This design was run with a modified .lib file in place of the original IHP SG13G2 PDK's. Gate delays, capacitances and power were changed (see the excerpt below), so these are not the results of the original IHP SG13G2. The PDK's .lef, .gds and wire RC files are unchanged.

**src/rtl/ysyx_25070198_pkg.sv**
```systemverilog
// Shared types and constants for the ysyx_25070198 memory-side blocks.
package ysyx_25070198_pkg;

   typedef enum logic [1:0] {
      IDLE  = 2'd0,
      ISSUE = 2'd1,
      WAIT  = 2'd2
   } mem_arb_state_t;

   localparam logic GRANT_IFU = 1'b0;
   localparam logic GRANT_LSU = 1'b1;

endpackage

```
**src/rtl/ysyx_25070198_rr2.sv**
```systemverilog
// Two-way round-robin picker. Bit 0 is IFU, bit 1 is LSU.
module ysyx_25070198_rr2
   import ysyx_25070198_pkg::*;
(
   input  logic [1:0] req,
   input  logic       last,
   output logic [1:0] gnt
);

   always_comb begin
      gnt = 2'b00;
      case (req)
         2'b01:   gnt = 2'b01;
         2'b10:   gnt = 2'b10;
         // On a tie, favour whichever side was not served last.
         2'b11:   gnt = (last == GRANT_LSU) ? 2'b01 : 2'b10;
         default: gnt = 2'b00;
      endcase
   end

endmodule

```
**src/rtl/ysyx_25070198_mem_arbiter.sv**
```systemverilog
// Serialises IFU and LSU requests onto the single memory-bridge port,
// one outstanding transaction at a time, with a one-cycle response pulse.
//
// state | meaning
// IDLE  | ready offered to the round-robin winner, waiting for a handshake
// ISSUE | mem_req_valid held from the request registers until mem_req_ready
// WAIT  | request accepted, waiting for mem_resp_valid
module ysyx_25070198_mem_arbiter
   import ysyx_25070198_pkg::*;
#(
   parameter int AW = 32,
   parameter int DW = 32
) (
   input  logic              clk,
   input  logic              rst,

   input  logic              ifu_req_valid,
   output logic              ifu_req_ready,
   input  logic [AW-1:0]     ifu_addr,
   output logic              ifu_resp_valid,
   output logic [DW-1:0]     ifu_rdata,

   input  logic              lsu_req_valid,
   output logic              lsu_req_ready,
   input  logic [AW-1:0]     lsu_addr,
   input  logic              lsu_wen,
   input  logic [DW-1:0]     lsu_wdata,
   input  logic [DW/8-1:0]   lsu_wmask,
   output logic              lsu_resp_valid,
   output logic [DW-1:0]     lsu_rdata,

   output logic              mem_req_valid,
   input  logic              mem_req_ready,
   output logic [AW-1:0]     mem_addr,
   output logic              mem_wen,
   output logic [DW-1:0]     mem_wdata,
   output logic [DW/8-1:0]   mem_wmask,
   input  logic              mem_resp_valid,
   input  logic [DW-1:0]     mem_rdata
);

   mem_arb_state_t   r_state;
   logic             r_last_grant;
   logic             r_owner;
   logic [AW-1:0]    r_addr;
   logic             r_wen;
   logic [DW-1:0]    r_wdata;
   logic [DW/8-1:0]  r_wmask;
   logic             r_mem_req_valid;
   logic             r_ifu_resp_valid;
   logic             r_lsu_resp_valid;
   logic [DW-1:0]    r_ifu_rdata;
   logic [DW-1:0]    r_lsu_rdata;

   logic [1:0]       w_gnt;
   logic             w_idle;
   logic             w_hs_ifu;
   logic             w_hs_lsu;

   ysyx_25070198_rr2 u_rr2 (
      .req  ({lsu_req_valid, ifu_req_valid}),
      .last (r_last_grant),
      .gnt  (w_gnt)
   );

   // Ready is gated by rst so nothing handshakes while reset is held.
   assign w_idle        = (r_state == IDLE) && rst;
   assign ifu_req_ready = w_idle && w_gnt[0];
   assign lsu_req_ready = w_idle && w_gnt[1];
   assign w_hs_ifu      = ifu_req_valid && ifu_req_ready;
   assign w_hs_lsu      = lsu_req_valid && lsu_req_ready;

   always_ff @(posedge clk) begin
      if (!rst) begin
         r_state          <= IDLE;
         r_last_grant     <= GRANT_LSU;
         r_owner          <= GRANT_IFU;
         r_addr           <= '0;
         r_wen            <= 1'b0;
         r_wdata          <= '0;
         r_wmask          <= '0;
         r_mem_req_valid  <= 1'b0;
         r_ifu_resp_valid <= 1'b0;
         r_lsu_resp_valid <= 1'b0;
         r_ifu_rdata      <= '0;
         r_lsu_rdata      <= '0;
      end else begin
         r_ifu_resp_valid <= 1'b0;
         r_lsu_resp_valid <= 1'b0;
         case (r_state)
            IDLE: begin
               if (w_hs_lsu) begin
                  r_addr          <= lsu_addr;
                  r_wen           <= lsu_wen;
                  r_wdata         <= lsu_wdata;
                  r_wmask         <= lsu_wmask;
                  r_owner         <= GRANT_LSU;
                  r_last_grant    <= GRANT_LSU;
                  r_mem_req_valid <= 1'b1;
                  r_state         <= ISSUE;
               end else if (w_hs_ifu) begin
                  r_addr          <= ifu_addr;
                  r_wen           <= 1'b0;
                  r_wdata         <= '0;
                  r_wmask         <= '0;
                  r_owner         <= GRANT_IFU;
                  r_last_grant    <= GRANT_IFU;
                  r_mem_req_valid <= 1'b1;
                  r_state         <= ISSUE;
               end
            end
            ISSUE: begin
               if (mem_req_ready) begin
                  r_mem_req_valid <= 1'b0;
                  r_state         <= WAIT;
               end
            end
            WAIT: begin
               // Back to IDLE together with the pulse so the next handshake can overlap it.
               if (mem_resp_valid) begin
                  r_state <= IDLE;
                  if (r_owner == GRANT_IFU) begin
                     r_ifu_resp_valid <= 1'b1;
                     r_ifu_rdata      <= mem_rdata;
                  end else begin
                     r_lsu_resp_valid <= 1'b1;
                     r_lsu_rdata      <= r_wen ? '0 : mem_rdata;
                  end
               end
            end
            default: r_state <= IDLE;
         endcase
      end
   end

   assign mem_req_valid  = r_mem_req_valid;
   assign mem_addr       = r_addr;
   assign mem_wen        = r_wen;
   assign mem_wdata      = r_wdata;
   assign mem_wmask      = r_wmask;
   assign ifu_resp_valid = r_ifu_resp_valid;
   assign ifu_rdata      = r_ifu_rdata;
   assign lsu_resp_valid = r_lsu_resp_valid;
   assign lsu_rdata      = r_lsu_rdata;

endmodule

```
**config.mk**
```make
export PLATFORM = ihp-sg13g2
export DESIGN_NAME = ysyx_25070198_mem_arbiter
export DESIGN_NICKNAME = d
export VERILOG_FILES = /design/src/rtl/ysyx_25070198_pkg.sv /design/src/rtl/ysyx_25070198_rr2.sv /design/src/rtl/ysyx_25070198_mem_arbiter.sv
export SDC_FILE = /design/constraint.sdc
export NUM_CORES = 1
export LEC_CHECK = 0
export ABC_AREA = 1
export BUFFER_PORTS_ARGS = -buffer_cell sg13g2_buf_2
export CORE_MARGIN = 25
export CORE_UTILIZATION = 52
export DETAILED_ROUTE_END_ITERATION = 16
export HOLD_SLACK_MARGIN = 0.02
export LIB_FILES = /design/modified/sg13g2_stdcell_typ_1p20V_25C.lib
export PLACE_DENSITY_LB_ADDON = 0.2
export SLEW_MARGIN = 20
export SYNTH_ARGS = -nofsm -noshare
export SYNTH_HDL_FRONTEND = slang
export SYNTH_SLANG_ARGS = --single-unit
```
**constraint.sdc**
```tcl
create_clock -name clk -period 1.6 [get_ports clk]
set_input_delay 0.24 -clock clk [delete_from_list [all_inputs] [get_ports clk]]
set_output_delay 0.24 -clock clk [all_outputs]
set_load 0.02 [all_outputs]
```
**ihp-sg13g2_excerpts/config.mk**
```make
# Some lines of ihp-sg13g2/config.mk
# The design's config.mk overrides what is set with ?=.
export DONT_USE_CELLS += \
sg13g2_lgcp_1 \
sg13g2_sighold \
sg13g2_slgcp_1 \
sg13g2_dfrbp_2
export MIN_ROUTING_LAYER    ?= Metal2
export MAX_ROUTING_LAYER    ?= Metal5
```
**ihp-sg13g2_excerpts/tech.lef**
```lef
# Some lines of ihp-sg13g2/lef/sg13g2_tech.lef
LAYER Metal1
  TYPE ROUTING ;
  DIRECTION HORIZONTAL ;
  PITCH 0.42 ;
  WIDTH 0.16 ;
END Metal1
LAYER Metal2
  TYPE ROUTING ;
  DIRECTION VERTICAL ;
  PITCH 0.48 ;
  WIDTH 0.20 ;
END Metal2
LAYER Metal3
  TYPE ROUTING ;
  DIRECTION HORIZONTAL ;
  PITCH 0.42 ;
  WIDTH 0.20 ;
END Metal3
LAYER Metal4
  TYPE ROUTING ;
  DIRECTION VERTICAL ;
  PITCH 0.48 ;
  WIDTH 0.20 ;
END Metal4
LAYER Metal5
  TYPE ROUTING ;
  DIRECTION HORIZONTAL ;
  PITCH 0.42 ;
  WIDTH 0.20 ;
END Metal5
# Some lines of ihp-sg13g2/lef/sg13g2_stdcell.lef
SITE CoreSite
  CLASS CORE ;
  SIZE 0.48 BY 3.78 ;
END CoreSite
```
**ihp-sg13g2_excerpts/setRC.tcl**
```tcl
# Some lines of ihp-sg13g2/setRC.tcl
# Resistance in kohm and capacitance in pF, per um of wire. Final timing uses extracted values instead.
set_layer_rc -layer Metal2 -resistance 2.53519E-03 -capacitance 1.69121E-04
set_layer_rc -layer Metal3 -resistance 1.54329E-03 -capacitance 1.82832E-04
set_layer_rc -layer Metal4 -resistance 6.31424E-04 -capacitance 1.66454E-04
set_layer_rc -layer Metal5 -resistance 6.84051E-04 -capacitance 8.57431E-05
set_wire_rc -signal -resistance 2.07259E-03 -capacitance 1.73072E-04
set_wire_rc -clock -resistance 2.48603E-03 -capacitance 1.44812E-04
```
**ihp-sg13g2_excerpts/modified/cells.lib**
```liberty
/* Modified .lib (not the original IHP SG13G2 values) */
/* An excerpt, not the whole library; the values are the modified ones that the flow read. Cells:
   for some kinds of gate, the type with the most instances after synthesis of run 1. Some cells of
   the worst setup path after synthesis of run 1 are included. Delay tables are given for some arcs
   of that path, cut to the rows and columns near its slews and loads. The other tables are samples,
   cut to their first index points. Other cells, attributes and tables are omitted. */
/* /design/modified/sg13g2_stdcell_typ_1p20V_25C.lib (modified) */
library (sg13g2_stdcell_typ_1p20V_25C) {
  delay_model : table_lookup;
  capacitive_load_unit (1,pf);
  leakage_power_unit : "1pW";
  time_unit : "1ns";
  voltage_unit : "1V";
  input_threshold_pct_fall : 50;
  input_threshold_pct_rise : 50;
  nom_voltage : 1.2;
  output_threshold_pct_fall : 50;
  output_threshold_pct_rise : 50;
  slew_lower_threshold_pct_fall : 20;
  slew_lower_threshold_pct_rise : 20;
  slew_upper_threshold_pct_fall : 80;
  slew_upper_threshold_pct_rise : 80;
  power_lut_template (POWER_7x7ds1) {
    variable_1 : input_transition_time;
    variable_2 : total_output_net_capacitance;
  }
  lu_table_template (TIMING_DELAY_7x7ds1) {
    variable_1 : input_net_transition;
    variable_2 : total_output_net_capacitance;
  }
  power_lut_template (passive_POWER_7x1ds1) {
    variable_1 : input_transition_time;
  }
  cell (sg13g2_a21oi_1) {
    area : 9.072;
    cell_leakage_power : 109.898;
    pin (Y) {
      direction : "output";
      function : "!((A1*A2)+B1)";
      timing () {
        related_pin : "A1";
        timing_sense : negative_unate;
        timing_type : combinational;
        cell_rise (TIMING_DELAY_7x7ds1) {
          index_1 ("0.0186, 0.0966, 0.174");
          index_2 ("0.001, 0.0234");
          values ( \
            "0.0764636, 0.291286", \
            "0.118416, 0.344194", \
            "0.141381, 0.388677" \
          );
        }
      }
    }
    pin (A1) {
      direction : "input";
      capacitance : 0.00283308;
    }
    pin (A2) {
      direction : "input";
      capacitance : 0.00286652;
    }
    pin (B1) {
      direction : "input";
      capacitance : 0.00270559;
    }
  }
  cell (sg13g2_buf_1) {
    area : 7.2576;
    cell_leakage_power : 100.388;
    pin (X) {
      direction : "output";
      function : "A";
    }
    pin (A) {
      direction : "input";
      capacitance : 0.00237656;
    }
  }
  cell (sg13g2_buf_2) {
    area : 9.072;
    pin (X) {
      direction : "output";
      function : "A";
      timing () {
        related_pin : "A";
        timing_sense : positive_unate;
        timing_type : combinational;
        cell_fall (TIMING_DELAY_7x7ds1) {
          index_1 ("0.0186, 0.0966, 0.174");
          index_2 ("0.001, 0.0468");
          values ( \
            "0.0689839, 0.138502", \
            "0.109981, 0.180968", \
            "0.136936, 0.210075" \
          );
        }
      }
    }
    pin (A) {
      direction : "input";
      capacitance : 0.00275022;
    }
  }
  cell (sg13g2_buf_8) {
    area : 23.5872;
    pin (X) {
      direction : "output";
      function : "A";
      timing () {
        related_pin : "A";
        timing_sense : positive_unate;
        timing_type : combinational;
        cell_fall (TIMING_DELAY_7x7ds1) {
          index_1 ("0.0186, 0.0966, 0.174");
          index_2 ("0.001, 0.1872, 0.312");
          values ( \
            "0.0712361, 0.1453, 0.185661", \
            "0.113224, 0.188655, 0.229084", \
            "0.141179, 0.219055, 0.259501" \
          );
        }
      }
    }
    pin (A) {
      direction : "input";
      capacitance : 0.00899407;
    }
  }
  cell (sg13g2_dfrbpq_1) {
    area : 48.9888;
    cell_leakage_power : 561.568;
    pin (Q) {
      direction : "output";
      function : "IQ";
      timing () {
        related_pin : "CLK";
        timing_sense : non_unate;
        timing_type : rising_edge;
        cell_rise (TIMING_DELAY_7x7ds1) {
          index_1 ("0.0186, 0.0966");
          index_2 ("0.001, 0.0234, 0.039");
          values ( \
            "0.153186, 0.217125, 0.259575", \
            "0.190005, 0.254508, 0.297071" \
          );
        }
      }
    }
    pin (CLK) {
      direction : "input";
      capacitance : 0.00229883;
      internal_power () {
        rise_power (passive_POWER_7x1ds1) {
          index_1 ("0.0186, 0.0966, 0.174");
          values ( \
            "0.0082851, 0.00799537, 0.00801517" \
          );
        }
      }
    }
    pin (D) {
      direction : "input";
      capacitance : 0.00117828;
    }
    pin (RESET_B) {
      direction : "input";
      capacitance : 0.00422193;
    }
    ff (IQ,IQN) {
      clear : "RESET_B'";
      clocked_on : "CLK";
      next_state : "D";
    }
  }
  cell (sg13g2_inv_1) {
    area : 5.4432;
    cell_leakage_power : 51.6626;
    pin (Y) {
      direction : "output";
      function : "!(A)";
      timing () {
        related_pin : "A";
        timing_sense : negative_unate;
        timing_type : combinational;
        cell_rise (TIMING_DELAY_7x7ds1) {
          index_1 ("0.0186, 0.0966");
          index_2 ("0.001, 0.0234, 0.039");
          values ( \
            "0.0333148, 0.137533, 0.207582", \
            "0.0645301, 0.206354, 0.279194" \
          );
        }
      }
      internal_power () {
        related_pin : "A";
        rise_power (POWER_7x7ds1) {
          index_1 ("0.0186, 0.0966");
          index_2 ("0.001, 0.0234");
          values ( \
            "0.00129061, 0.00165965", \
            "0.00129023, 0.00145422" \
          );
        }
      }
    }
    pin (A) {
      direction : "input";
      capacitance : 0.00220794;
    }
  }
  cell (sg13g2_nand2_2) {
    area : 10.8864;
    cell_leakage_power : 123.658;
    pin (Y) {
      direction : "output";
      function : "!(A*B)";
      timing () {
        related_pin : "B";
        timing_sense : negative_unate;
        timing_type : combinational;
        cell_fall (TIMING_DELAY_7x7ds1) {
          index_1 ("0.0186, 0.0966");
          index_2 ("0.001, 0.0468");
          values ( \
            "0.0627194, 0.249056", \
            "0.107255, 0.318186" \
          );
        }
      }
    }
    pin (A) {
      direction : "input";
      capacitance : 0.00514429;
    }
    pin (B) {
      direction : "input";
      capacitance : 0.00525608;
    }
  }
  cell (sg13g2_nor2_1) {
    area : 7.2576;
    cell_leakage_power : 132.678;
    pin (Y) {
      direction : "output";
      function : "!(A+B)";
      internal_power () {
        related_pin : "B";
        rise_power (POWER_7x7ds1) {
          index_1 ("0.0186, 0.0966");
          index_2 ("0.001, 0.0234");
          values ( \
            "0.00143851, 0.00170757", \
            "0.00138479, 0.00154445" \
          );
        }
      }
    }
    pin (A) {
      direction : "input";
      capacitance : 0.00234132;
    }
    pin (B) {
      direction : "input";
      capacitance : 0.00224768;
    }
  }
  cell (sg13g2_nor2_2) {
    area : 10.8864;
    pin (Y) {
      direction : "output";
      function : "!(A+B)";
      timing () {
        related_pin : "A";
        timing_sense : negative_unate;
        timing_type : combinational;
        cell_fall (TIMING_DELAY_7x7ds1) {
          index_1 ("0.0186, 0.0966, 0.174");
          index_2 ("0.001, 0.0234");
          values ( \
            "0.0288467, 0.0619966", \
            "0.0596457, 0.112199", \
            "0.0769685, 0.146141" \
          );
        }
      }
      timing () {
        related_pin : "B";
        timing_sense : negative_unate;
        timing_type : combinational;
        cell_rise (TIMING_DELAY_7x7ds1) {
          index_1 ("0.0186, 0.0966");
          index_2 ("0.001, 0.0234");
          values ( \
            "0.0378943, 0.121167", \
            "0.0629336, 0.162555" \
          );
        }
      }
    }
    pin (A) {
      direction : "input";
      capacitance : 0.00446856;
    }
    pin (B) {
      direction : "input";
      capacitance : 0.00431533;
    }
  }
  cell (sg13g2_tiehi) {
    area : 7.2576;
    cell_leakage_power : 69.0987;
    pin (L_HI) {
      direction : "output";
      function : "1";
    }
  }
}
```
Results with the modified .lib:
**Word level (Yosys, flattened, before mapping)**

Index checks and enable logic that the tools add are counted.

- Register bits: 140
- Input port bits: 139
- Output and inout port bits: 138
- Word-level logic and storage cells: 58

- Equal/unequal tests: 8
- Multiplexer cells: 23
- Bitwise gates (word level): 1
- Reductions and logical operators: 14

Operators by type and width:

| kind | number |
|---|---|
| $mux 32 | 5 |
| $reduce_and 3->1 | 5 |
| $pmux 2 s3 | 2 |
| $mux 2 | 5 |
| $mux 1 | 8 |
| $mux 4 | 2 |
| $eq 2x2->1 const B | 3 |
| $logic_and 1x1->1 | 5 |
| $eq 2x1->1 const B | 2 |
| $ne 2x2->1 const B | 2 |
| $reduce_bool 2->1 | 2 |
| $ne 3x3->1 const B | 1 |
| $logic_not 2->1 | 1 |
| $pmux 1 s2 | 1 |
| $reduce_and 2->1 | 1 |
| $not 1->1 | 1 |

**Longest topological paths before layout**

Gate-level depths: netlist of run 1.

- Depth after elaboration: 7
- Mapped depth: 11
- Mapped depth without buffers: 9

**By module**

From an unflattened synthesis of run 1, not the netlist that was laid out.

- Cell total of the unflattened synthesis: 739
- Area total of the unflattened synthesis: 12181.8 sq um

By module, submodules not included:

| module | times used | cells an instance | area an instance (sq um) | sequential area each (sq um) |
|---|---|---|---|---|
| ysyx_25070198_mem_arbiter | 1 | 734 | 12129.2 | 6858.4 |
| ysyx_25070198_rr2 | 1 | 5 | 52.6 | 0.0 |

**Worst setup path after synthesis of run 1**

No wires, ideal clock.

- Path type: input port to flip-flop
- From: input port rst
- To: register r_addr[10], in the netlist mem_addr[10]
- Setup time: 0.119 ns
- Arrival: 1.065 ns
- Required time: 1.481 ns
- Slack: 0.417 ns
- Cell stages on the path: 10
- Buffers on the path: 5
- Cell sequence: buf_8 -> nand2_2 -> buf_2 -> nor2_2 -> buf_8 -> nor2_2 -> buf_8 -> buf_8 -> nor3_2 -> nor2_1

- Longest elaborated chain between the ends: 5
- Elaborated cells between the ends (all ways): 8
- Classes of those cells: mux: 1; reduce/logical: 7

Ends and longest elaborated chain:

| item | line | RTL |
|---|---|---|
| from (decl) | ysyx_25070198_mem_arbiter.sv:15 | `input logic rst,` |
| $logic_and 1x1->1 | ysyx_25070198_mem_arbiter.sv:67 | `assign w_idle = (r_state == IDLE) && rst;` |
| $logic_and 1x1->1 (on tied branches) | ysyx_25070198_mem_arbiter.sv:68, ysyx_25070198_mem_arbiter.sv:69 |  |
| $logic_and 1x1->1 (on tied branches) | ysyx_25070198_mem_arbiter.sv:70, ysyx_25070198_mem_arbiter.sv:71 |  |
| $reduce_bool 2->1 (no line) | - |  |
| $reduce_and 2->1 (no line) | - |  |
| to (signal assigned) | ysyx_25070198_mem_arbiter.sv:93 | `r_addr <= lsu_addr;` |
| to (signal assigned) | ysyx_25070198_mem_arbiter.sv:102 | `r_addr <= ifu_addr;` |
| to (decl) | ysyx_25070198_mem_arbiter.sv:45 | `logic [AW-1:0] r_addr;` |

Parallel ways exist; a longest one is shown, timed or not.
A chain may end at the register's enable or synchronous reset.

**Final worst setup path of run 1**

- From: register r_state[1]
- To: output port ifu_req_ready

- Longest elaborated chain between the ends: 3

Ends and longest elaborated chain:

| item | line | RTL |
|---|---|---|
| from (decl) | ysyx_25070198_mem_arbiter.sv:42 | `mem_arb_state_t r_state;` |
| from (signal assigned) | ysyx_25070198_mem_arbiter.sv:75 | `r_state <= IDLE;` |
| from (signal assigned) | ysyx_25070198_mem_arbiter.sv:100 | `r_state <= ISSUE;` |
| from (signal assigned) | ysyx_25070198_mem_arbiter.sv:109 | `r_state <= ISSUE;` |
| $logic_not 2->1 | ysyx_25070198_mem_arbiter.sv:67 |  |
| $logic_and 1x1->1 | ysyx_25070198_mem_arbiter.sv:67 |  |
| $logic_and 1x1->1 | ysyx_25070198_mem_arbiter.sv:68 | `assign ifu_req_ready = w_idle && w_gnt[0];` |
| to (decl) | ysyx_25070198_mem_arbiter.sv:18 | `output logic ifu_req_ready,` |

No other way between the ends.

**Cells and area after synthesis of run 1, for the excerpt's cell types**

Instances and area:

| cell type | number | total area (sq um) |
|---|---|---|
| nor2_1 | 208 | 1509.6 |
| dfrbpq_1 | 140 | 6858.4 |
| inv_1 | 112 | 609.6 |
| a21oi_1 | 34 | 308.4 |
| buf_1 | 23 | 166.9 |
| buf_8 | 18 | 424.6 |
| buf_2 | 13 | 117.9 |
| nor2_2 | 6 | 65.3 |
| nand2_2 | 1 | 10.9 |
| tiehi | 1 | 7.3 |
| other types (10) | 328 | 3360.3 |
| all cells | 884 | 13439.3 |

**Worst setup path after synthesis of run 1, arc by arc**

No wires, ideal clock.

- Path type: input port to flip-flop
- Input arrival: 0.2400 ns

Arc by arc:

| cell type | arc | edges | slew at the input (ns) | load capacitance (pF) | arc delay (ns) | arrival at the output (ns) |
|---|---|---|---|---|---|---|
| buf_8 | A -> X | rise -> rise | 0.0000 | 0.0185 | 0.0606 | 0.3006 |
| nand2_2 | B -> Y | rise -> fall | 0.0248 | 0.0027 | 0.0732 | 0.3739 |
| buf_2 | A -> X | fall -> fall | 0.0520 | 0.0201 | 0.1158 | 0.4897 |
| nor2_2 | B -> Y | fall -> rise | 0.0499 | 0.0091 | 0.0806 | 0.5703 |
| buf_8 | A -> X | rise -> rise | 0.0738 | 0.0682 | 0.1234 | 0.6937 |
| nor2_2 | A -> Y | rise -> fall | 0.0551 | 0.0088 | 0.0580 | 0.7517 |
| buf_8 | A -> X | fall -> fall | 0.0431 | 0.0330 | 0.0973 | 0.8490 |
| buf_8 | A -> X | fall -> fall | 0.0324 | 0.0416 | 0.0948 | 0.9438 |
| nor3_2 | C -> Y | fall -> rise | 0.0355 | 0.0023 | 0.0700 | 1.0138 |
| nor2_1 | A -> Y | rise -> fall | 0.0659 | 0.0012 | 0.0508 | 1.0646 |

- Arrival: 1.0646 ns
- Required time: 1.4811 ns
- Slack: 0.4166 ns

Results with the modified .lib:
==> metrics, run 1 <==
run status=complete, but fails checks; violations in the final reports=max-fanout violations; mux share of post-synthesis cell area=0%; ranking of synthesized cells by area=sg13g2_dfrbpq_1, sg13g2_nor3_1, sg13g2_nor2_1; master cell of the clock root buffer=sg13g2_buf_8; Net Sw Power=1.79 mW; sort of element at the start of the critical path=flip-flop; average vias per placed instance=5.01; most frequent cell after synthesis=sg13g2_nor2_1; Simple-Gate Fraction of Synth Area=34.7%; synthesized instance count=884; distinct cell type count after synthesis=20; Post-Route Skew=8.14 ps; Post-Route Utilization=75.5%; setup repair after global routing missed its margin=yes; most instantiated cells after synthesis=sg13g2_nor2_1, sg13g2_nor3_1, sg13g2_dfrbpq_1, sg13g2_inv_1, sg13g2_nor2b_1; CP endpoint kind=primary output; CTS H-Tree Depth=5; highest net fanout along the worst path=7; average wire length per cell after detail routing=24.6 um; final design instance area without fill=0.0192 mm^2; Row Count=42; later-pin clock latency in the skew report=430 ps; sequential group share of total power=43.9%; routed length on Metal2=18,900 um; Final ANT Viol Nets=0; sequential share of the synthesized area=51.0%; total inserted antenna cells=0; Clock Power Share=45.7%; Fmax=668 MHz; total I/O pin count=277; number of flip-flops and latches in the synthesized netlist=140; detailed router's first-iteration violation count=446; area share of the largest cell type after synthesis=51.0%; Power Internal=6.77 mW; path class of the lowest-slack min-delay path=in -> reg; Metal4 wire len=1130 um; clock transition at the register clock pins on the worst setup and hold paths after CTS=20 ps; Core Region=0.0255 mm^2; number of buffers inserted during clock tree synthesis=49; starting utilization of the core area=52.8%; Final Wtd Congestion=0.594; flop2flop setup slack=120 ps; largest net degree at the start of global routing=17; complex-gate fraction of the synthesized area=2.30%; final critical path time including I/O delays and setup=1500 ps; worst voltage drop across the vdd grid=21,200 uV; cell type with the highest aggregate area in the netlist=sg13g2_dfrbpq_1; number of design rule violations left after detail routing=0; Final nets=1,557; type of the worst setup path=reg -> out; most used flip-flop cell after synthesis=sg13g2_dfrbpq_1; combinational group share of total power=10.5%; leakage power total=616 nW; Worst Path Arrival=1260 ps; switching fraction of total power=20.9%; fraction of final layout cells with drive strength greater than 1=29.4%; worst-margin pin slew=321 ps; horizontal extent of the die=211 um; yosys synthesis warning count=1; half-perimeter wire length after placement=26,900 um; final hold violations=0; floorplan die area=0.0444 mm^2; largest family of logic cells by synthesized area=simple AND/OR/NAND/NOR gates; max-cap viol count=0; Mapped Area=0.0134 mm^2; total of endpoints with negative setup slack in the final report=0; Detailed Route WL=35,200 um; number of buffer cells added on primary ports=276; synthesis-to-finish area growth=43.0%; total vias in the final route=7,149; endpoint required time on the critical path=1360 ps; global-route congestion overflow total=0; post-synthesis area per instance=15.2 um^2; placement-stage cell area=0.0170 mm^2; worst-case headroom to the max-slew limit=87.2%; final worst-path cycle share=93.6%; total routing usage reported by global routing=10.2%; clock buffer depth=3; clock tree from TritonCTS=built; via count of the first global-routing pass=7,316; final-report max-slew violation count=0; Pre-antenna DRT Iters=4; xor and xnor area share after synthesis=0%; aggregate negative setup slack=0 ps; CTS sink count=140; first-pass GRT wire length=52,000 um; max-fanout violation count=1; Tap Count=0; Routed Metal3 length=15,100 um; antenna violations before repair=0; vertical die dimension=211 um; total power density per cell area=446 mW/mm^2
## layout make-up
cell class,instances,area [um^2]
multi-input combinational,558,5000
timing repair buffer,412,4080
sequential,140,6860
tie,140,1020
clock buffer,61,1590
fill,1141,6240
inverter,117,664
## placed cells by master (no fill, tap or decap)
master / n
sg13g2_inv_1: 112
sg13g2_a21oi_1: 34
sg13g2_inv_8: 1
sg13g2_buf_16: 20
sg13g2_nor2b_2: 10
sg13g2_buf_1: 91
sg13g2_dfrbpq_2: 2
sg13g2_dlygate4sd3_1: 23
sg13g2_inv_4: 2
sg13g2_buf_8: 44
sg13g2_inv_2: 2
sg13g2_nor2b_1: 95
sg13g2_buf_4: 2
sg13g2_buf_2: 293
sg13g2_nor3_2: 37
sg13g2_nor3_1: 166
sg13g2_nor2_1: 208
sg13g2_nand2_2: 1
sg13g2_dfrbpq_1: 138
sg13g2_tiehi: 140
sg13g2_nor2_2: 6
sg13g2_nand3_1: 1
## timing repair
item,in CTS,in global routing
pin swaps,5,4
setup buffers,10,6
hold endpoints to repair,22,1
setup endpoints to repair,2,71
hold buffers,22,1
gates resized for setup,12,14
## critical path, cell delays in order, from the launching register on
cell	delay, ps
sg13g2_dfrbpq_2	180
sg13g2_nor2_2	90
sg13g2_nand2_2	150
sg13g2_nor2_2	140
sg13g2_buf_8	120
sg13g2_buf_16	80
sg13g2_buf_16	70
## logic make-up (layout without fill, tap and decap cells)
group                  Yosys count  count (layout)
flip-flops                     140             140
AND/OR/NAND/NOR                524             524
buffers and inverters          185             590
other                            1             140
AO/OA/AOI/OAI                   34              34
## sequential cells by signal, summed over array words and instances, names as in the netlist
name and count:
ifu_rdata 32, ifu_resp_valid 1, lsu_rdata 32, lsu_resp_valid 1
mem_addr 32, mem_req_valid 1, mem_wdata 32, mem_wen 1
mem_wmask 4, r_last_grant 1, r_owner 1, r_state 2
## power groups by stage
stage	clock network [mW]	logic (mW)	registers (mW)
global placement	0	0.806	3.78
CTS	3.94	0.874	3.76
global route	4.12	0.994	3.77
detailed placement	0	0.816	3.79
floorplan	0	0.410	3.86
finish	3.91	0.895	3.76
## metrics by stage
step                setup WS [ps]  hold WS [ps]  total power [mW]  cells
floorplan                     417           362              4.27   1023
global placement              160           313              4.58   1334
detailed placement            130           318              4.60   1334
CTS                          4.75          21.5              8.57   1427
global route                -34.5          26.7              8.88   1428
finish                        103          40.0              8.56   1428
## metal layers
layer | GRT usage, % | share of wire (%)
Metal2 | 26.1 | 54
Metal5 | 0 | 0.043
Metal3 | 15.8 | 43
Metal4 | 0.167 | 3.2
## final timing paths
kind / to / startpoint / depth (start not counted)
worst max-delay path: ifu_req_ready / r_state[1] / 6
worst min-delay path: ifu_rdata[30] / mem_rdata[30] / 3
worst max register to register: mem_wdata[13] / r_state[1] / 10
worst min register to register: ifu_rdata[23] / ifu_rdata[23] / 2
(Power assumes the default switching activity.)
==> inputs of run 2 (changes only) <==
Settings changed: ABC_AREA 1 to unset, ABC_CLOCK_PERIOD_IN_PS set to 1600, CORE_UTILIZATION 52 to 50.
Results with the modified .lib:
==> run 2 against run 1 <==
Compared with the run above:
- the flow still finishes with violations (max-fanout violations)
- cell count decreased by 19%
- clock-buffer cell count unchanged
- global-route usage decreased by 0.27 points
- clock power about the same
- sequential share of layout area increased by 4.2 points
- clock skew about the same
- final area decreased by 11%
- critical path depth unchanged
- critical path type unchanged
- highest routed layer is now Metal4
==> metrics, run 2 <==
first-pass GRT wire length=46,300 um (-11%); Detailed Route WL=32,400 um (-8.0%); path class of the lowest-slack min-delay path=in -> reg; detailed router's first-iteration violation count=437 (-2.0%); vertical die dimension=204 um (-3.0%); Pre-antenna DRT Iters=4 (unchanged); synthesis-to-finish area growth=44.3%; fraction of final layout cells with drive strength greater than 1=37.6% (+8.2 points); worst-case headroom to the max-slew limit=90.4% (+3.2 points); slowest stage delay, CP=250 ps (+70 ps); Tap Count=0 (unchanged); CP cell instances=nor2_2, nand4_1, buf_4, inv_8, buf_16, buf_16; global-route congestion overflow total=0 (unchanged); worst slack at placement=16.7 ps (-113 ps); CP endpoint kind=primary output; capturing instance or port of the critical path=lsu_req_ready; Post-Route Skew=7.85 ps (-0.284 ps); endpoint required time on the critical path=1360 ps (about the same); run status=complete, but fails checks; total vias in the final route=6,065 (-15%); total inserted antenna cells=0 (unchanged); total power density per cell area=483 mW/mm^2 (+8.4%); yosys synthesis warning count=1 (unchanged); RR Startpoint=r_state[1]; area share of the largest cell type after synthesis=57.6% (+6.6 points); max-cap viol count=0 (unchanged); average vias per placed instance=5.27 (+5.3%); Fmax=632 MHz (-5.4%); launching element of the worst setup path=r_state[1]; worst voltage drop across the vdd grid=5200 uV (-75%); starting utilization of the core area=51.3% (-1.5 points); clock tree from TritonCTS=built; leading cell types in the layout, fill and taps excluded=sg13g2_buf_2, sg13g2_tiehi, sg13g2_dfrbpq_1, sg13g2_nand2_1, sg13g2_buf_1; Final Total Pwr=8.30 mW (-3.0%); CTS H-Tree Depth=5 (unchanged); highest net fanout along the worst path=6 (-1); flop2flop setup slack=60 ps (-60 ps); total of endpoints with negative setup slack in the final report=0 (unchanged); floorplan die area=0.0418 mm^2 (-6.0%); type of the worst setup path=reg -> out; master cell of the clock root buffer=sg13g2_buf_8; cell type with the highest aggregate area in the netlist=sg13g2_dfrbpq_1; Core Region=0.0232 mm^2 (-8.8%); clock buffer depth=3 (unchanged); depth of the worst register-to-register path=8 (-2); synthesized instance count=631 (-29%); final-report max-slew violation count=0 (unchanged); number of design rule violations left after detail routing=0 (unchanged); sequential share of the synthesized area=57.6% (+6.6 points); Reg-to-Reg End=mem_addr[28]; Row Count=40 (-4.8%); most frequent cell after synthesis=sg13g2_dfrbpq_1; final worst-path cycle share=99.0% (+5.4 points); most used flip-flop cell after synthesis=sg13g2_dfrbpq_1; Mapped Area=0.0119 mm^2 (-11%); Final ANT Viol Nets=0 (unchanged); Final Wtd Congestion=0.585 (-1.6%); dominant cell type by count on the critical path=sg13g2_buf_16; half-perimeter wire length after placement=25,800 um (-3.9%); number of buffer cells added on primary ports=276 (unchanged); cell count after placement=1,076 (-19%); post-synthesis area per instance=18.9 um^2 (+24%); setup repair after global routing missed its margin=yes; sort of element at the start of the critical path=flip-flop; total routing usage reported by global routing=9.97% (-0.27 points); Routed Metal3 length=14,400 um (-4.7%); routed length on Metal2=17,100 um (-9.6%); number of flip-flops and latches in the synthesized netlist=140 (unchanged); Metal4 wire len=861 um (-24%); CTS sink count=140 (unchanged); clock transition at the register clock pins on the worst setup and hold paths after CTS=30 ps (about the same); most instantiated cells after synthesis=sg13g2_dfrbpq_1, sg13g2_nand2_1, sg13g2_a21oi_1, sg13g2_o21ai_1, sg13g2_a21oi_2; later-pin clock latency in the skew report=430 ps (about the same); Worst Path Arrival=1340 ps (+80 ps); Final nets=1,279 (-18%); Post-Route Utilization=74.0% (-1.5 points); commonest non-fill, non-tap cell in the layout=sg13g2_buf_2; final critical path time including I/O delays and setup=1580 ps (+86.1 ps); distinct cell type count after synthesis=27 (+35%); violations in the final reports=max-fanout violations; setup ws final=16.6 ps (-86.1 ps); crit path max-delay cell type=sg13g2_nand4_1; final hold violations=0 (unchanged); worst-margin pin slew=242 ps (-79.3 ps); via count of the first global-routing pass=6,344 (-13%); largest net degree at the start of global routing=17 (unchanged); horizontal extent of the die=204 um (-3.0%); ranking of synthesized cells by area=sg13g2_dfrbpq_1, sg13g2_a21oi_2, sg13g2_nand2_1; antenna violations before repair=0 (unchanged); number of buffers inserted during clock tree synthesis=49 (unchanged); max-fanout violation count=1 (unchanged); total I/O pin count=277 (unchanged); leakage power total=542 nW (-12%); average wire length per cell after detail routing=28.1 um (+14%); final instance count without filler cells=1,150 (-19%)
-- run 2: cell count changes in the layout (fill, tap and decap cells not counted), moves of 63 or more --
cell / change
sg13g2_nor2_1: -169
sg13g2_nor3_1: -165
sg13g2_inv_1: -109
sg13g2_nand2_1: +100
sg13g2_nor2b_1: -94
sg13g2_o21ai_1: +67
sg13g2_a21oi_2: +63
-- run 2: power breakdown --
part | total [mW] | internal (mW) | switching (mW)
registers | 3.71 | 3.67 | 0.0430
clock network | 3.91 | 2.68 | 1.23
logic | 0.677 | 0.264 | 0.412
-- run 2: cells by family (layout without fill, tap and decap cells) --
group / Yosys count / after routing / synth area share (%)
DFF: 140 / 140 / 57.6
AOI/OAI and AO/OA: 234 / 234 / 21.2
and+or+nand+nor: 187 / 187 / 13.3
buffers and inverters: 69 / 449 / 7.86
other: 1 / 140 / 0.0609
-- run 2: area by class of cell --
class                           count  area (um^2)
Fill cell                        1094         6040
Sequential cell                   140         6860
Tie cell                          140         1020
Clock buffer                       61         1590
Inverter                            5         41.7
Multi-Input combinational cell    421         4120
Timing Repair Buffer              383         3550
-- run 2: worst max-delay path: cells and delay by family (launching register included) --
| family | cells | cell delay, ps |
|---|---|---|
| buffers and inverters | 4 | 390 |
| AND/OR/NAND/NOR | 2 | 340 |
| flip-flops | 1 | 190 |
-- run 2: routing by layer --
layer / up-vias / part of all wire [%] / global-route usage [%]
Metal2: 2749 / 53 / 24.5
Metal1: 3188 / - / -
Metal4: 0 / 2.7 / 0.326
Metal5: - / 0 / 0
Metal3: 128 / 45 / 16.0
-- run 2: how the worst min path moves through the flow --
| stage | start | endpoint | slack [ps] | depth (start not counted) |
|---|---|---|---|---|
| floorplan | r_last_grant | r_last_grant | 350 | 2 |
| global placement | mem_wdata[10] | mem_wdata[10] | 330 | 2 |
| detailed placement | mem_req_valid | mem_req_valid | 340 | 2 |
| CTS | mem_rdata[29] | ifu_rdata[29] | 30 | 3 |
| global route | lsu_wdata[0] | mem_wdata[0] | 40 | 3 |
| finish | mem_rdata[29] | ifu_rdata[29] | 70 | 3 |
-- run 2: repair_timing --
action	in CTS	in global routing
gates resized for setup	7	17
hold buffers	0	0
setup buffers	5	10
setup endpoints to repair	1	65
pin swaps	2	11
-- run 2: through the flow --
step	setup TNS [ps]	hold WS (ps)	instance area, um^2
2_1_floorplan	0	347	12900
3_3_place_gp	0	332	15400
3_5_place_dp	0	342	15400
4_1_cts	0	33.5	17000
5_1_grt	-217	38.2	17200
6_report	0	65.3	17200
==> inputs of run 3 (changes only) <==
Settings changed: RECOVER_POWER set to 25.
Results with the modified .lib:
==> run 3 against run 2 <==
Compared with the run above:
- the run still ends with max-fanout violations unresolved
- core utilization is 0.49 points lower
- clock-buffer cell count stayed put
- fmax is 0.12% higher
- worst hold slack better by 1.6 ps
- first-iteration DRC count is 1.1% higher
- wire length is 0.38% lower
- register-to-register slack hardly changed
==> metrics, run 3 (synthesis results as in run 2) <==
starting utilization of the core area=51.3% (unchanged); endpoint required time on the critical path=1360 ps (about the same); vertical die dimension=204 um (unchanged); Core Region=0.0232 mm^2 (unchanged); total of endpoints with negative setup slack in the final report=0 (unchanged); via count of the first global-routing pass=6,344 (unchanged); total power density per cell area=486 mW/mm^2 (+0.52%); total vias in the final route=6,008 (-0.94%); aggregate negative setup slack=0 ps (unchanged); master cell of the clock root buffer=sg13g2_buf_8; max-fanout violation count=1 (unchanged); Final ANT Viol Nets=0 (unchanged); final hold violations=0 (unchanged); Detailed Route WL=32,300 um (-0.38%); max-cap viol count=0 (unchanged); average vias per placed instance=5.22 (-0.94%); number of design rule violations left after detail routing=0 (unchanged); average wire length per cell after detail routing=28.0 um (-0.38%); largest net degree at the start of global routing=17 (unchanged); worst slack at placement=16.7 ps (unchanged); antenna violations before repair=0 (unchanged); setup ws final=18.4 ps (+1.84 ps); clock tree from TritonCTS=built; Fmax=632 MHz (+0.12%); fraction of final layout cells with drive strength greater than 1=32.1% (-5.5 points); depth of the worst register-to-register path=8 (unchanged); hold path cells=3 (unchanged); area occupied by registers=0.00686 mm^2 (unchanged); horizontal extent of the die=204 um (unchanged); area of the multi-input gates=0.00412 mm^2 (unchanged); final-report max-slew violation count=0 (unchanged); CTS sink count=140 (unchanged); path class of the lowest-slack min-delay path=in -> reg; number of buffer cells added on primary ports=276 (unchanged); floorplan die area=0.0418 mm^2 (unchanged); clock transition at the register clock pins on the worst setup and hold paths after CTS=30 ps (about the same); final critical path time including I/O delays and setup=1580 ps (-1.84 ps); global-route congestion overflow total=0 (unchanged); Row Count=40 (unchanged); run status=complete, but fails checks; CTS H-Tree Depth=5 (unchanged); number of buffers inserted during clock tree synthesis=49 (unchanged); worst-case headroom to the max-slew limit=90.4% (about the same); CP endpoint kind=primary output; first-pass GRT wire length=46,300 um (unchanged); total routing usage reported by global routing=9.97% (unchanged); final worst-path cycle share=98.8% (-0.12 points); setup repair after global routing missed its margin=yes; Final nets=1,279 (unchanged); worst voltage drop across the vdd grid=5180 uV (-0.37%); Worst Path Arrival=1340 ps (about the same); type of the worst setup path=reg -> out; worst hold margin=66.9 ps (+1.59 ps); leading cell types in the layout, fill and taps excluded=sg13g2_buf_2, sg13g2_buf_1, sg13g2_tiehi, sg13g2_dfrbpq_1, sg13g2_nand2_1; later-pin clock latency in the skew report=430 ps (about the same); worst-margin pin slew=241 ps (-0.776 ps); total I/O pin count=277 (unchanged); leakage power total=542 nW (about the same); Post-Route Skew=7.71 ps (-0.147 ps); violations in the final reports=max-fanout violations; detailed router's first-iteration violation count=442 (+1.1%); clock buffer depth=3 (unchanged); Pre-antenna DRT Iters=4 (unchanged); Tap Count=0 (unchanged); half-perimeter wire length after placement=25,800 um (unchanged); sort of element at the start of the critical path=flip-flop; fill cell instance count of the final layout=1,127 (+3.0%); total inserted antenna cells=0 (unchanged); commonest non-fill, non-tap cell in the layout=sg13g2_buf_2; synthesis-to-finish area growth=43.3%; highest net fanout along the worst path=6 (unchanged); Final Wtd Congestion=0.585 (unchanged)
## run 3: cell types whose count changed in the layout (fill, tap and decap cells not counted)
cell | before | now
sg13g2_buf_1 | 83 | 146
sg13g2_buf_2 | 295 | 232
## run 3: worst max-delay path, cell delays in order (launching register included)
cell             delay [ps]
sg13g2_dfrbpq_2         190
sg13g2_nor2_2            90
sg13g2_nand4_1          250
sg13g2_buf_4            180
sg13g2_inv_8             50
sg13g2_buf_16            90
sg13g2_buf_16            70
## run 3: timing repair
| action | 4_1_cts | 5_1_grt |
|---|---|---|
| setup endpoints to repair | 1 | 65 |
| setup buffers | 5 | 10 |
| hold buffers | 0 | 0 |
| pin swaps | 2 | 11 |
| resized for setup | 7 | 17 |
## run 3: per-stage QoR
step                cells  power, mW  util, %  instance area (um^2)
global route         1150       8.58     73.5                 17100
detailed placement   1076       4.38     66.1                 15400
global placement     1076       4.37     66.1                 15400
floorplan             770       4.10        -                 12900
CTS                  1142       8.32     73.4                 17000
finish               1150       8.29     73.5                 17100
## run 3: area by class of cell
| class | count | area share (%) |
|---|---|---|
| tie | 140 | 5.95 |
| clock buffer | 61 | 9.32 |
| sequential | 140 | 40.2 |
| multi-input combinational | 421 | 24.1 |
| inverter | 5 | 0.244 |
| timing repair buffer | 383 | 20.2 |
## run 3: per-layer routing
metal	up-vias	track usage (%)	wire, um
Metal5	-	0	8
Metal4	2	0.326	928
Metal3	120	16.0	14300
Metal2	2703	24.5	17000
Metal1	3183	-	-
## run 3: worst paths after layout
kind	endpoint	slack [ps]	startpoint
hold reg to reg	mem_req_valid	340	mem_req_valid
setup reg to reg	mem_addr[28]	60	r_state[1]
hold / removal	ifu_rdata[29]	70	mem_rdata[29]
setup / recovery	lsu_req_ready	20	r_state[1]
## run 3: power breakdown
part | internal [mW] | switching [mW] | total, mW
clock network | 2.68 | 1.23 | 3.91
registers | 3.67 | 0.0424 | 3.71
logic | 0.255 | 0.411 | 0.666
